===== src/rtl/relobi_fault_monitor.sv =====
// Fault monitor for reliable-OBI correctors: saturating event counters,
// first-faulting-source capture and OK/ALERT/FATAL escalation.
module relobi_fault_monitor #(
  parameter int unsigned NumSources  = 4,
  parameter int unsigned CntWidth    = 16,
  parameter int unsigned SrcIdxWidth = (NumSources > 1) ? $clog2(NumSources) : 1
) (
  input  logic                               clk_i,
  input  logic                               rst_ni,
  input  logic [NumSources-1:0][1:0]         fault_i,
  input  logic [CntWidth-1:0]                threshold_i,
  input  logic                               clear_i,
  output logic [CntWidth-1:0]                corr_cnt_o,
  output logic [CntWidth-1:0]                uncorr_cnt_o,
  output logic                               first_valid_o,
  output logic [SrcIdxWidth-1:0]             first_src_o,
  output logic [1:0]                         state_o,
  output logic                               irq_o,
  output logic                               fatal_o
);

  typedef enum logic [1:0] {
    ST_OK    = 2'd0,
    ST_ALERT = 2'd1,
    ST_FATAL = 2'd2
  } state_e;

  localparam logic [CntWidth-1:0] CntMax  = {CntWidth{1'b1}};
  localparam logic [CntWidth:0]   CntZero = {(CntWidth+1){1'b0}};

  function automatic logic [CntWidth:0] count_bit(input logic [NumSources-1:0][1:0] f,
                                                   input int unsigned b);
    logic [CntWidth:0] n;
    n = CntZero;
    for (int unsigned i = 0; i < NumSources; i++) begin
      n = n + {{CntWidth{1'b0}}, f[i][b]};
    end
    return n;
  endfunction

  // Sum is formed one bit wider so an overflow pins the counter at all-ones.
  function automatic logic [CntWidth-1:0] sat_add(input logic [CntWidth-1:0] cnt,
                                                  input logic [CntWidth:0]   n);
    logic [CntWidth:0] sum;
    sum = {1'b0, cnt} + n;
    return sum[CntWidth] ? CntMax : sum[CntWidth-1:0];
  endfunction

  logic [NumSources-1:0][1:0] fault_q;
  logic [CntWidth-1:0]        corr_q, corr_d, uncorr_q, uncorr_d;
  logic                       first_valid_q, first_valid_d;
  logic [SrcIdxWidth-1:0]     first_src_q, first_src_d;
  state_e                     state_q, state_d;
  logic                       irq_q, fatal_q;
  logic [CntWidth:0]          nc_s, nu_s;
  logic                       any_s;
  logic [SrcIdxWidth-1:0]     idx_s;

  // Event counts and lowest faulting source from the registered fault vector.
  always_comb begin
    nc_s  = count_bit(fault_q, 0);
    nu_s  = count_bit(fault_q, 1);
    any_s = 1'b0;
    idx_s = {SrcIdxWidth{1'b0}};
    for (int i = NumSources - 1; i >= 0; i--) begin
      if (fault_q[i] != 2'b00) begin
        any_s = 1'b1;
        idx_s = SrcIdxWidth'(i);
      end else begin
        any_s = any_s;
      end
    end
  end

  // Counter, capture and next-state evaluation on the post-update counts.
  always_comb begin
    corr_d        = sat_add(corr_q, nc_s);
    uncorr_d      = sat_add(uncorr_q, nu_s);
    first_valid_d = first_valid_q;
    first_src_d   = first_src_q;
    if (!first_valid_q && any_s) begin
      first_valid_d = 1'b1;
      first_src_d   = idx_s;
    end else begin
      first_valid_d = first_valid_q;
    end
    state_d = state_q;
    case (state_q)
      ST_OK: begin
        if (nu_s != CntZero) begin
          state_d = ST_FATAL;
        end else if ((threshold_i != {CntWidth{1'b0}}) && (corr_d >= threshold_i)) begin
          state_d = ST_ALERT;
        end else begin
          state_d = ST_OK;
        end
      end
      ST_ALERT: begin
        if (nu_s != CntZero) begin
          state_d = ST_FATAL;
        end else begin
          state_d = ST_ALERT;
        end
      end
      ST_FATAL: state_d = ST_FATAL;
      default:  state_d = ST_FATAL;
    endcase
  end

  // State register; clear wins over any event seen in the same cycle.
  always_ff @(posedge clk_i or negedge rst_ni) begin
    if (!rst_ni) begin
      fault_q       <= {NumSources{2'b00}};
      corr_q        <= {CntWidth{1'b0}};
      uncorr_q      <= {CntWidth{1'b0}};
      first_valid_q <= 1'b0;
      first_src_q   <= {SrcIdxWidth{1'b0}};
      state_q       <= ST_OK;
      irq_q         <= 1'b0;
      fatal_q       <= 1'b0;
    end else begin
      fault_q <= fault_i;
      if (clear_i) begin
        corr_q        <= {CntWidth{1'b0}};
        uncorr_q      <= {CntWidth{1'b0}};
        first_valid_q <= 1'b0;
        first_src_q   <= {SrcIdxWidth{1'b0}};
        state_q       <= ST_OK;
        irq_q         <= 1'b0;
        fatal_q       <= 1'b0;
      end else begin
        corr_q        <= corr_d;
        uncorr_q      <= uncorr_d;
        first_valid_q <= first_valid_d;
        first_src_q   <= first_src_d;
        state_q       <= state_d;
        irq_q         <= (state_d != ST_OK);
        fatal_q       <= (state_d == ST_FATAL);
      end
    end
  end

  assign corr_cnt_o    = corr_q;
  assign uncorr_cnt_o  = uncorr_q;
  assign first_valid_o = first_valid_q;
  assign first_src_o   = first_src_q;
  assign state_o       = state_q;
  assign irq_o         = irq_q;
  assign fatal_o       = fatal_q;

endmodule


===== config.mk =====
export PLATFORM = ihp-sg13g2
export DESIGN_NAME = relobi_fault_monitor
export DESIGN_NICKNAME = d
export VERILOG_FILES = /design/src/rtl/relobi_fault_monitor.sv
export SDC_FILE = /design/constraint.sdc
export NUM_CORES = 1
export LEC_CHECK = 0
export BUFFER_PORTS_ARGS = -buffer_cell sg13g2_buf_4
export CAP_MARGIN = 15
export CORE_MARGIN = 20
export CORE_UTILIZATION = 52
export DETAILED_ROUTE_END_ITERATION = 7
export PLACE_DENSITY = 0.76
export SYNTH_ARGS = -nofsm -noshare
export SYNTH_HDL_FRONTEND = slang
export SYNTH_SLANG_ARGS = --single-unit

===== constraint.sdc =====
create_clock -name clk_i -period 1.8 [get_ports clk_i]
set_input_delay 0.18 -clock clk_i [delete_from_list [all_inputs] [get_ports clk_i]]
set_output_delay 0.18 -clock clk_i [all_outputs]
set_load 0.01 [all_outputs]

==> results of run 1 <==
-- power groups by stage --
stage	logic (mW)	clock network, mW	registers [mW]
after floorplan	0.335	0	1.49
after global placement	0.492	0	1.50
after detailed placement	0.505	0	1.50
after CTS	0.511	0.468	1.48
after global routing	0.627	0.501	1.49
final	0.577	0.456	1.48
-- area by class of cell --
type                       count  area [um^2]
fill                         611         3712
multi-input combinational    339         3496
sequential                    46         2268
timing repair buffer         175         1871
clock buffer                  14        166.9
inverter                      20        108.9
clock inverter                 2        10.89
-- registers in the layout, summed over array words and instances (netlist names) --
signal         flops
first_src_o        2
state_o            1
fatal_o            1
uncorr_cnt_o      16
corr_cnt_o        16
first_valid_o      1
irq_o              1
fault_q            8
-- worst register-to-register path, delay by kind of cell, from the launching register on --
kind | cells | stage delay [ns]
simple gates | 5 | 0.79
flops | 1 | 0.18
buf+inv | 4 | 0.38
compound gates | 4 | 0.31
-- per-stage QoR --
stage                 util  cell area (um^2)  hold WS [ns]  instances  worst slack, ns
finish              0.6809              7922       0.03005        596          0.02358
global route        0.6809              7922      0.005891        596          -0.1000
CTS                 0.6496              7557       0.01123        567         0.006139
detailed placement  0.6319              7352        0.2724        551        -0.004749
global placement    0.6319              7352        0.2718        551          0.02299
floorplan                -              6332        0.2122        446         0.006914
-- logic make-up after synthesis --
logic type                Yosys count
DFF                                46
muxes                               5
buffers and inverters              61
and+or+nand+nor                   189
AOI/OAI and AO/OA                 117
xor gates and xnor gates           28
-- path summary, 6_finish.rpt --
check | startpoint | to | slack (ns) | cells after the start
hold / removal | fault_i[3] | fault_q[3] | 0.03 | 1
max in group asynchronous | rst_ni | uncorr_cnt_o[14] | 1.12 | 3
min in group asynchronous | rst_ni | corr_cnt_o[6] | 0.14 | 1
hold reg to reg | first_src_o[1] | first_src_o[1] | 0.30 | 2
setup reg to reg | corr_cnt_o[7] | irq_o | 0.02 | 13
setup / recovery | corr_cnt_o[7] | irq_o | 0.02 | 13
-- layer usage --
metal	GRT usage	wire length, um	vias to the layer above
Metal4	0.001870	677	4
Metal5	0	20	-
Metal1	-	-	1904
Metal3	0.1282	6182	151
Metal2	0.2150	7498	1757
-- cells in the mapped netlist (all sizes together) --
| master | number | share of area |
|---|---|---|
| nor2 | 36 | 0.043 |
| buf | 41 | 0.086 |
| or4 | 3 | 0.0069 |
| and2 | 9 | 0.013 |
| nor2b | 7 | 0.010 |
| a21o | 7 | 0.014 |
| nand3 | 21 | 0.030 |
| nor3 | 18 | 0.026 |
| and3 | 8 | 0.016 |
| a21oi | 52 | 0.075 |
| nand2b | 18 | 0.026 |
| xnor2 | 22 | 0.051 |
| a221oi | 11 | 0.025 |
| nand4 | 11 | 0.019 |
| nor4 | 14 | 0.024 |
| a22oi | 8 | 0.014 |
| or3 | 1 | 0.0020 |
| or2 | 10 | 0.014 |
| inv | 20 | 0.017 |
| o21ai | 39 | 0.056 |
| xor2 | 6 | 0.014 |
| mux2 | 5 | 0.014 |
| nand3b | 2 | 0.0040 |
| and4 | 6 | 0.014 |
| dfrbpq | 46 | 0.36 |
| nand2 | 25 | 0.029 |
-- repair_timing --
item / 4_1_cts / 5_1_grt
endpoints found under the hold margin: 0 / 2
setup buffers: 0 / 27
setup endpoints to repair: 8 / 17
gates resized for setup: 6 / 27
pin swaps: 3 / 29
hold buffers: 0 / 2
==> key figures, run 1 <==
Status
  • Status: complete, no violations

Logic synthesis
  • Largest family of logic cells by synthesized area: simple AND/OR/NAND/NOR gates
  • Post-Synthesis Cells: 446
  • Synth warn: 1
  • Simple-gate share of the synthesized area: 0.2769
  • XOR/XNOR Fraction of Synth Area: 0.06435
  • Syn nets: 473
  • Mapped cell area: 6316 um^2
  • FF+latch count, synth: 46
  • Mux cell area share after synthesis: 0.01436
  • Syn avg cell area: 14.16 um^2
  • Sequential area share after synthesis: 0.3568
  • Synth unique cells: 33
  • Compound-gate portion of the synthesized area: 0.1838

Pwr
  • Flop pwr share: 0.589
  • Int Pwr: 1.948 mW
  • Comb power frac: 0.229
  • Sw Pwr: 0.5682 mW
  • P per Cell Area: 317.6 nW/um^2
  • Max IR drop VDD: 0.004628 V
  • Leak pwr: 276.2 nW
  • Switch share: 0.2258
  • Overall power: 2.516 mW
  • Clock power frac: 0.181

Setup path
  • Critical Path AT: 1.89 ns
  • Cell family with most CP delay: simple AND/OR/NAND/NOR gates
  • Bufs and invs on worst path: 4
  • Slowest-stage cell, CP: and4_2
  • Most frequent CP cell: buf_1
  • Startpoint types: flop
  • Critical path class: flop to flop
  • Largest stage delay on the critical path: 0.19 ns
  • Worst path cell trace: and4_2 -> buf_1 -> and3_1 -> nand4_1 -> buf_1 -> or4_1 -> a22oi_1 -> nand3b_1 -> o21ai_1 -> buf_1 -> buf_1 -> a22oi_1 -> o21ai_1
  • CP Max Fanout: 3
  • Crit end category: flop
  • Critical Path RT: 1.91 ns

Die
  • Die Span X: 150.2 um
  • Die ar.: 22560 um^2
  • Initial core utilization: 0.5429
  • Row count: 28
  • Tap Cells: 0
  • I/O pin cnt: 66
  • Die Y: 150.2 um
  • Core ar.: 11630 um^2

GRT
  • Largest net degree at the start of global routing: 9
  • Initial antenna violation count: 0
  • First-pass GRT wire length: 21.59 mm
  • Grt total ovfl: 0
  • Vias in the first global route: 3522
  • GRT Total Usage: 0.08365

STA
  • Fin Setup TNS: 0 ns
  • Clock Skew: 0.008110 ns
  • F_max: 0.5629 GHz
  • Relative slew slack: 0.8626
  • Minimum clock period: 1.776 ns
  • Tcrit/Tclk final: 0.9869
  • Number of hold violations in the final report: 0
  • Slew Viols, Final: 0
  • Slew @ Worst Pin: 0.3446 ns
  • Final setup vio count: 0
  • Max-fanout violation count: 0
  • RSZ-0062 raised after global routing: yes

Layout
  • Ant diodes: 0
  • Most common library cell in the layout ignoring fill and taps: buf_1
  • Share of cells above drive strength 1: 0.1930
  • P&R area growth vs syn: 25.42%
  • Most frequent cells in the layout: 101 x buf_1, 77 x buf_4, 49 x a21oi_1
  • Fin nets: 618

Routing
  • Pre-Repair DR Iteration Count: 4
  • Vias per cell: 6.403
  • Post-DRT Antenna Nets: 0
  • Number of DRC markers in iteration 0: 241
  • DRC Markers: 0
  • Via count: 3816
  • WL/cell: 24.12 um
  • Final WL: 14.38 mm

CTS
  • Root buf cell: buf_4
  • Clock Sinks: 46
  • Clock tree from TritonCTS: built
  • Clock latency on the worst-skew pair: 0.24 ns
  • CTS H-Tree Depth: 3
  • Clock Path Buffers: 2
  • CTS clk-pin slew, worst paths: 0.05 ns
  • TritonCTS buffer count: 9

Placed design
  • Post-DP HPWL: 11.01 mm
  • GP Congestion: 0.4875
  • IO Port Bufs: 65

Flow run
  • Max Cap Viol: 0

Hold path
  • HP Class: input pin to flop
No activity file was read; power rests on OpenSTA's default activity.
==> run 2, diff against run 1 <==
==> constraint.sdc (replaced) <==
create_clock -name clk_i -period 1.8 [get_ports clk_i]
set_input_delay 0.09 -clock clk_i [delete_from_list [all_inputs] [get_ports clk_i]]
set_output_delay 0.09 -clock clk_i [all_outputs]
set_load 0.01 [all_outputs]
==> key figures, run 2 (synthesis results as in run 1) <==
Status
  • Status: complete, no violations

GRT
  • Vias in the first global route: 3557 (+0.99%)
  • First-pass GRT wire length: 21.74 mm (+0.74%)
  • Largest net degree at the start of global routing: 9 (unchanged)
  • Grt total ovfl: 0 (unchanged)
  • Initial antenna violation count: 0 (unchanged)
  • GRT Total Usage: 0.08401 (+0.0003615)

STA
  • Slew @ Worst Pin: 0.3058 ns (-0.03885 ns)
  • Tcrit/Tclk final: 0.9906 (+0.003655)
  • Final setup vio count: 0 (unchanged)
  • Minimum clock period: 1.783 ns (+0.006578 ns)
  • Clock Skew: 0.004688 ns (-0.003422 ns)
  • Max-fanout violation count: 0 (unchanged)
  • WHS: 0.05522 ns (+0.02517 ns)
  • F_max: 0.5609 GHz (-0.37%)
  • RSZ-0062 raised after global routing: yes
  • Fin Setup TNS: 0 ns (unchanged)
  • Number of hold violations in the final report: 0 (unchanged)
  • Relative slew slack: 0.8781 (+0.01549)
  • Slew Viols, Final: 0 (unchanged)

Setup path
  • Crit end category: flop
  • Critical Path RT: 1.91 ns (about the same)
  • Most frequent CP cell: o21ai_1
  • CP Max Fanout: 8 (+5)
  • Critical path class: flop to flop
  • Reg2Reg Depth: 12 (-1)
  • Largest stage delay on the critical path: 0.23 ns (+0.04 ns)
  • Worst path cell trace: buf_1 -> o21ai_1 -> a21o_1 -> nand3_1 -> buf_8 -> buf_1 -> nand3_1 -> a21oi_1 -> o21ai_1 -> nor4_2 -> a221oi_1 -> o21ai_1
  • Critical Path AT: 1.89 ns (about the same)
  • Startpoint types: flop
  • R2R setup slack: 0.02 ns (about the same)
  • Worst reg2reg endpoint: irq_o
  • Reg2Reg Launch Point: fault_q[2]
  • Slowest-stage cell, CP: dfrbpq_2

Routing
  • Post-DRT Antenna Nets: 0 (unchanged)
  • WL/cell: 23.79 um (-1.4%)
  • Pre-Repair DR Iteration Count: 6 (+2)
  • Final WL: 14.53 mm (+1.1%)
  • Number of DRC markers in iteration 0: 340 (+41%)
  • Via count: 3796 (-0.52%)
  • DRC Markers: 0 (unchanged)
  • Vias per cell: 6.213 (-3.0%)

Layout
  • Ant diodes: 0 (unchanged)
  • Fill count: 566 (-7.4%)
  • Share of cells above drive strength 1: 0.1899 (-0.003100)
  • Multi-input gate area: 3496 um^2 (unchanged)
  • P&R area growth vs syn: 27.87%
  • Register Area: 2270 um^2 (about the same)
  • Fin nets: 633 (+2.4%)
  • Most common library cell in the layout ignoring fill and taps: buf_1
  • Most frequent cells in the layout: 108 x buf_1, 78 x buf_4, 47 x a21oi_1

CTS
  • Root buf cell: buf_4
  • Clock tree from TritonCTS: built
  • Clock Path Buffers: 2 (unchanged)
  • Clock latency on the worst-skew pair: 0.23 ns (about the same)
  • TritonCTS buffer count: 9 (unchanged)
  • CTS clk-pin slew, worst paths: 0.05 ns (about the same)
  • Clock Sinks: 46 (unchanged)
  • CTS H-Tree Depth: 3 (unchanged)

Hold path
  • HP Class: input pin to async pin

Die
  • Tap Cells: 0 (unchanged)
  • Die Span X: 150.2 um (unchanged)
  • Core ar.: 11630 um^2 (unchanged)
  • Die ar.: 22560 um^2 (unchanged)
  • Die Y: 150.2 um (unchanged)
  • Initial core utilization: 0.5429 (unchanged)
  • I/O pin cnt: 66 (unchanged)
  • Row count: 28 (unchanged)

Placed design
  • Post-DP HPWL: 10.88 mm (-1.2%)
  • IO Port Bufs: 65 (unchanged)
  • GP Congestion: 0.4867 (-0.16%)

Pwr
  • Leak pwr: 278.4 nW (+0.78%)
  • Max IR drop VDD: 0.007545 V (+63%)
  • P per Cell Area: 314.0 nW/um^2 (-1.2%)

Flow run
  • Max Cap Viol: 0 (unchanged)
[run 2: cell types whose count changed in the layout (fill, tap and decap cells not counted), moves of 2 or more]
cell           previous run  this run
dlygate4sd3_1             2         9
or2_1                     8        10
a21oi_2                   3         5
buf_8                     5         3
or2_2                     2         0
buf_1                   101       108
buf_2                     4         6
a21oi_1                  49        47
[run 2: stage by stage]
| step | cells | instance area, um^2 | utilization | power [mW] | worst slack (ns) |
|---|---|---|---|---|---|
| after CTS | 579 | 7711 | 0.6628 | 2.478 | 0.01097 |
| after detailed placement | 553 | 7372 | 0.6337 | 2.009 | -0.01042 |
| final | 611 | 8076 | 0.6942 | 2.535 | 0.01701 |
| after floorplan | 446 | 6332 | - | 1.825 | 0.006914 |
| after global routing | 611 | 8076 | 0.6942 | 2.635 | -0.08964 |
| after global placement | 553 | 7372 | 0.6337 | 1.997 | 0.03790 |
[run 2: area by class of cell]
cell class | count | area share
multi-input cells | 339 | 0.4329
flip-flops and latches | 46 | 0.2811
repair buffers | 190 | 0.2503
clock buffers | 14 | 0.02067
inverters | 20 | 0.01370
clock inverters | 2 | 0.001348
[run 2: layer usage]
layer   global-route usage  routed length, um
Metal2              0.2171               7649
Metal5                   0                  6
Metal4           0.0008311                840
Metal3              0.1287               6038
[run 2: critical path, delay by kind of cell (launching register included)]
| family | cells | cell delay (ns) |
|---|---|---|
| flops | 1 | 0.23 |
| simple gates | 3 | 0.33 |
| compound gates | 6 | 0.80 |
| buf+inv | 3 | 0.29 |
[run 2: how the worst max path moves through the flow]
stage	cells past startpoint	startpoint	to	slack, ns
floorplan	12	uncorr_cnt_o[1]	uncorr_cnt_o[14]	0.007
global placement	10	fault_q[3]	uncorr_cnt_o[10]	0.04
detailed placement	12	fault_q[6]	irq_o	-0.01
CTS	11	fault_q[2]	state_o[0]	0.01
global route	12	fault_q[6]	state_o[0]	-0.09
finish	12	fault_q[2]	irq_o	0.02
[run 2: timing repair]
| item | CTS | global route |
|---|---|---|
| setup endpoints to repair | 5 | 17 |
| pin swaps | 3 | 29 |
| gates resized for setup | 4 | 27 |
| setup buffers | 1 | 32 |
| endpoints found under the hold margin | 10 | 0 |
| hold buffers | 9 | 0 |
[run 2: where the power goes]
group / internal (mW) / switching (mW)
Sequential: 1.44 / 0.0415
Clock: 0.218 / 0.232
Combinational: 0.294 / 0.305
==> run 3, diff against run 2 <==
--- a/config.mk
+++ b/config.mk
@@ -8,9 +8,10 @@
 export BUFFER_PORTS_ARGS = -buffer_cell sg13g2_buf_4
 export CAP_MARGIN = 15
 export CORE_MARGIN = 20
-export CORE_UTILIZATION = 52
+export CORE_UTILIZATION = 53
+export CTS_BUF_LIST = sg13g2_buf_8
 export DETAILED_ROUTE_END_ITERATION = 7
-export PLACE_DENSITY = 0.76
+export PLACE_DENSITY = 0.77
 export SYNTH_ARGS = -nofsm -noshare
 export SYNTH_HDL_FRONTEND = slang
 export SYNTH_SLANG_ARGS = --single-unit
==> key figures, run 3 (synthesis results as in run 1) <==
Status
  • Status: complete, no violations

Setup path
  • Crit. path cell count: 11 (-1)
  • R2R setup slack: 0.07 ns (+0.06 ns)
  • Critical Path AT: 1.77 ns (-0.12 ns)
  • Reg2Reg Launch Point: fault_q[6]
  • Startpoint types: flop
  • Most frequent CP cell: o21ai_1
  • Setup crit start: fault_q[6]
  • Critical path class: flop to flop
  • Largest stage delay on the critical path: 0.21 ns (-0.02 ns)
  • Setup crit end: state_o[0]
  • Reg2Reg Depth: 11 (-1)
  • Bufs and invs on worst path: 2 (-1)
  • Slowest-stage cell, CP: dfrbpq_2
  • Crit end category: flop
  • Critical Path RT: 1.84 ns (-0.07 ns)
  • Worst path cell trace: buf_8 -> o21ai_1 -> a21o_1 -> and3_2 -> buf_2 -> or4_1 -> a22oi_1 -> nand3b_1 -> o21ai_1 -> nand4_1 -> o21ai_1
  • CP Max Fanout: 6 (-2)
  • Cell family with most CP delay: compound AO/OA/AOI/OAI gates
  • Worst reg2reg endpoint: state_o[0]

Die
  • Core ar.: 11530 um^2 (-0.87%)
  • Die Y: 149.2 um (-0.70%)
  • Row count: 28 (unchanged)
  • Die ar.: 22250 um^2 (-1.4%)
  • Initial core utilization: 0.5477 (+0.004783)
  • Tap Cells: 0 (unchanged)
  • I/O pin cnt: 66 (unchanged)
  • Die Span X: 149.2 um (-0.70%)

GRT
  • Initial antenna violation count: 0 (unchanged)
  • GRT Total Usage: 0.08564 (+0.001630)
  • Grt total ovfl: 0 (unchanged)
  • First-pass GRT wire length: 21.94 mm (+0.89%)
  • Largest net degree at the start of global routing: 9 (unchanged)
  • Vias in the first global route: 3555 (-0.056%)

Routing
  • DRT Metal2 WL: 7.349 mm (-3.9%)
  • WL/cell: 23.48 um (-1.3%)
  • Via count: 3719 (-2.0%)
  • DRC Markers: 0 (unchanged)
  • Final WL: 13.90 mm (-4.3%)
  • Metal3 wire len: 5.967 mm (-1.2%)
  • Number of DRC markers in iteration 0: 281 (-17%)
  • Pre-Repair DR Iteration Count: 5 (-1)
  • WL Metal4: 573 um (-32%)
  • Vias per cell: 6.282 (+1.1%)
  • Post-DRT Antenna Nets: 0 (unchanged)

STA
  • Relative slew slack: 0.8747 (-0.003328)
  • Worst setup margin: 0.07284 ns (+0.05583 ns)
  • Max-fanout violation count: 0 (unchanged)
  • Number of hold violations in the final report: 0 (unchanged)
  • Slew @ Worst Pin: 0.3141 ns (+0.008347 ns)
  • Tcrit/Tclk final: 0.9595 (-0.03102)
  • Slew Viols, Final: 0 (unchanged)
  • Clock Skew: 0.004794 ns (+0.0001060 ns)
  • Minimum clock period: 1.727 ns (-0.05583 ns)
  • Final setup vio count: 0 (unchanged)
  • F_max: 0.5790 GHz (+3.2%)
  • WHS: 0.1311 ns (+0.07589 ns)

Placed design
  • IO Port Bufs: 65 (unchanged)
  • Pre-CTS WS: 0.02409 ns (+0.03451 ns)
  • Post-DP HPWL: 11.01 mm (+1.3%)
  • GP Congestion: 0.5036 (+3.5%)
  • Cells after DPL: 555 (+0.36%)

Flow run
  • Max Cap Viol: 0 (unchanged)

Pwr
  • P per Cell Area: 336.4 nW/um^2 (+7.2%)
  • Leak pwr: 273.1 nW (-1.9%)
  • Max IR drop VDD: 0.004524 V (-40%)

CTS
  • Clock tree from TritonCTS: built
  • Clock Path Buffers: 2 (unchanged)
  • Root buf cell: buf_8
  • CTS clk-pin slew, worst paths: 0.03 ns (-0.02 ns)
  • TritonCTS buffer count: 9 (unchanged)
  • CTS H-Tree Depth: 3 (unchanged)
  • Clock latency on the worst-skew pair: 0.17 ns (-0.06 ns)
  • Clock Sinks: 46 (unchanged)

Layout
  • Most frequent cells in the layout: 85 x buf_1, 69 x buf_4, 49 x a21oi_1
  • Finished Layout Cells: 592 (-3.1%)
  • Most common library cell in the layout ignoring fill and taps: buf_1
  • Ant diodes: 0 (unchanged)
  • Share of cells above drive strength 1: 0.1892 (-0.0006635)
  • P&R area growth vs syn: 26.37%
  • Finished Core Util: 0.6921 (-0.002065)
  • Fin nets: 614 (-3.0%)

Hold path
  • HP Class: input pin to async pin
-- run 3: cell types whose count changed in the layout (fill, tap and decap cells not counted), sizes merged --
cell         previous run  this run
dlygate4sd3             9         8
inv                    22        27
buf                   195       172
-- run 3: final cells by class --
class                   count  area, um^2
repair buffers            171        1889
clock inverters             7       38.10
inverters                  20       110.7
fillers                   589        3551
flip-flops and latches     46        2268
multi-input cells         339        3464
clock buffers               9       212.3
-- run 3: what timing repair did --
action,4_1_cts,5_1_grt
hold buffers,7,1
hold endpoints to repair,7,1
cloned,0,0
setup buffers,0,13
pin swaps,0,16
endpoints found under the setup margin,2,16
resized for setup,1,26
-- run 3: metal layers --
layer / share of wire / up-vias / GRT usage
Metal4: 0.041 / 4 / 0
Metal2: 0.53 / 1685 / 0.2229
Metal1: - / 1902 / -
Metal5: 0.00086 / - / 0
Metal3: 0.43 / 128 / 0.1308
-- run 3: stage by stage --
stage / setup TNS, ns / instance area [um^2] / power (mW)
after floorplan: 0 / 6332 / 1.825
after global placement: 0 / 7377 / 1.989
after detailed placement: 0 / 7377 / 2.002
after CTS: 0 / 7744 / 2.659
after global routing: -0.06568 / 7982 / 2.785
final: 0 / 7982 / 2.685
-- run 3: worst reg2reg max path, stage delays in order, from the launching register on --
cell and delay, ns:
dfrbpq_2 0.21, buf_8 0.09, o21ai_1 0.12, a21o_1 0.14, and3_2 0.19, buf_2 0.12, or4_1 0.10, a22oi_1 0.07
nand3b_1 0.12, o21ai_1 0.15, nand4_1 0.18, o21ai_1 0.12
-- run 3: worst min path at each step --
stage	start	end	slack (ns)	depth (start not counted)
final	rst_ni	fault_q[4]	0.13	1
after global placement	fault_i[1]	fault_q[1]	0.18	1
after detailed placement	fault_i[7]	fault_q[7]	0.18	1
after CTS	fault_i[6]	fault_q[6]	0.002	1
after floorplan	fault_i[0]	fault_q[0]	0.12	0
after global routing	rst_ni	fault_q[4]	0.12	1
-- run 3: power breakdown --
| group | switching (mW) | internal, mW | total (mW) |
|---|---|---|---|
| logic | 0.275 | 0.275 | 0.550 |
| clock network | 0.265 | 0.379 | 0.645 |
| registers | 0.0418 | 1.45 | 1.49 |
| total | 0.582 | 2.10 | 2.69 |
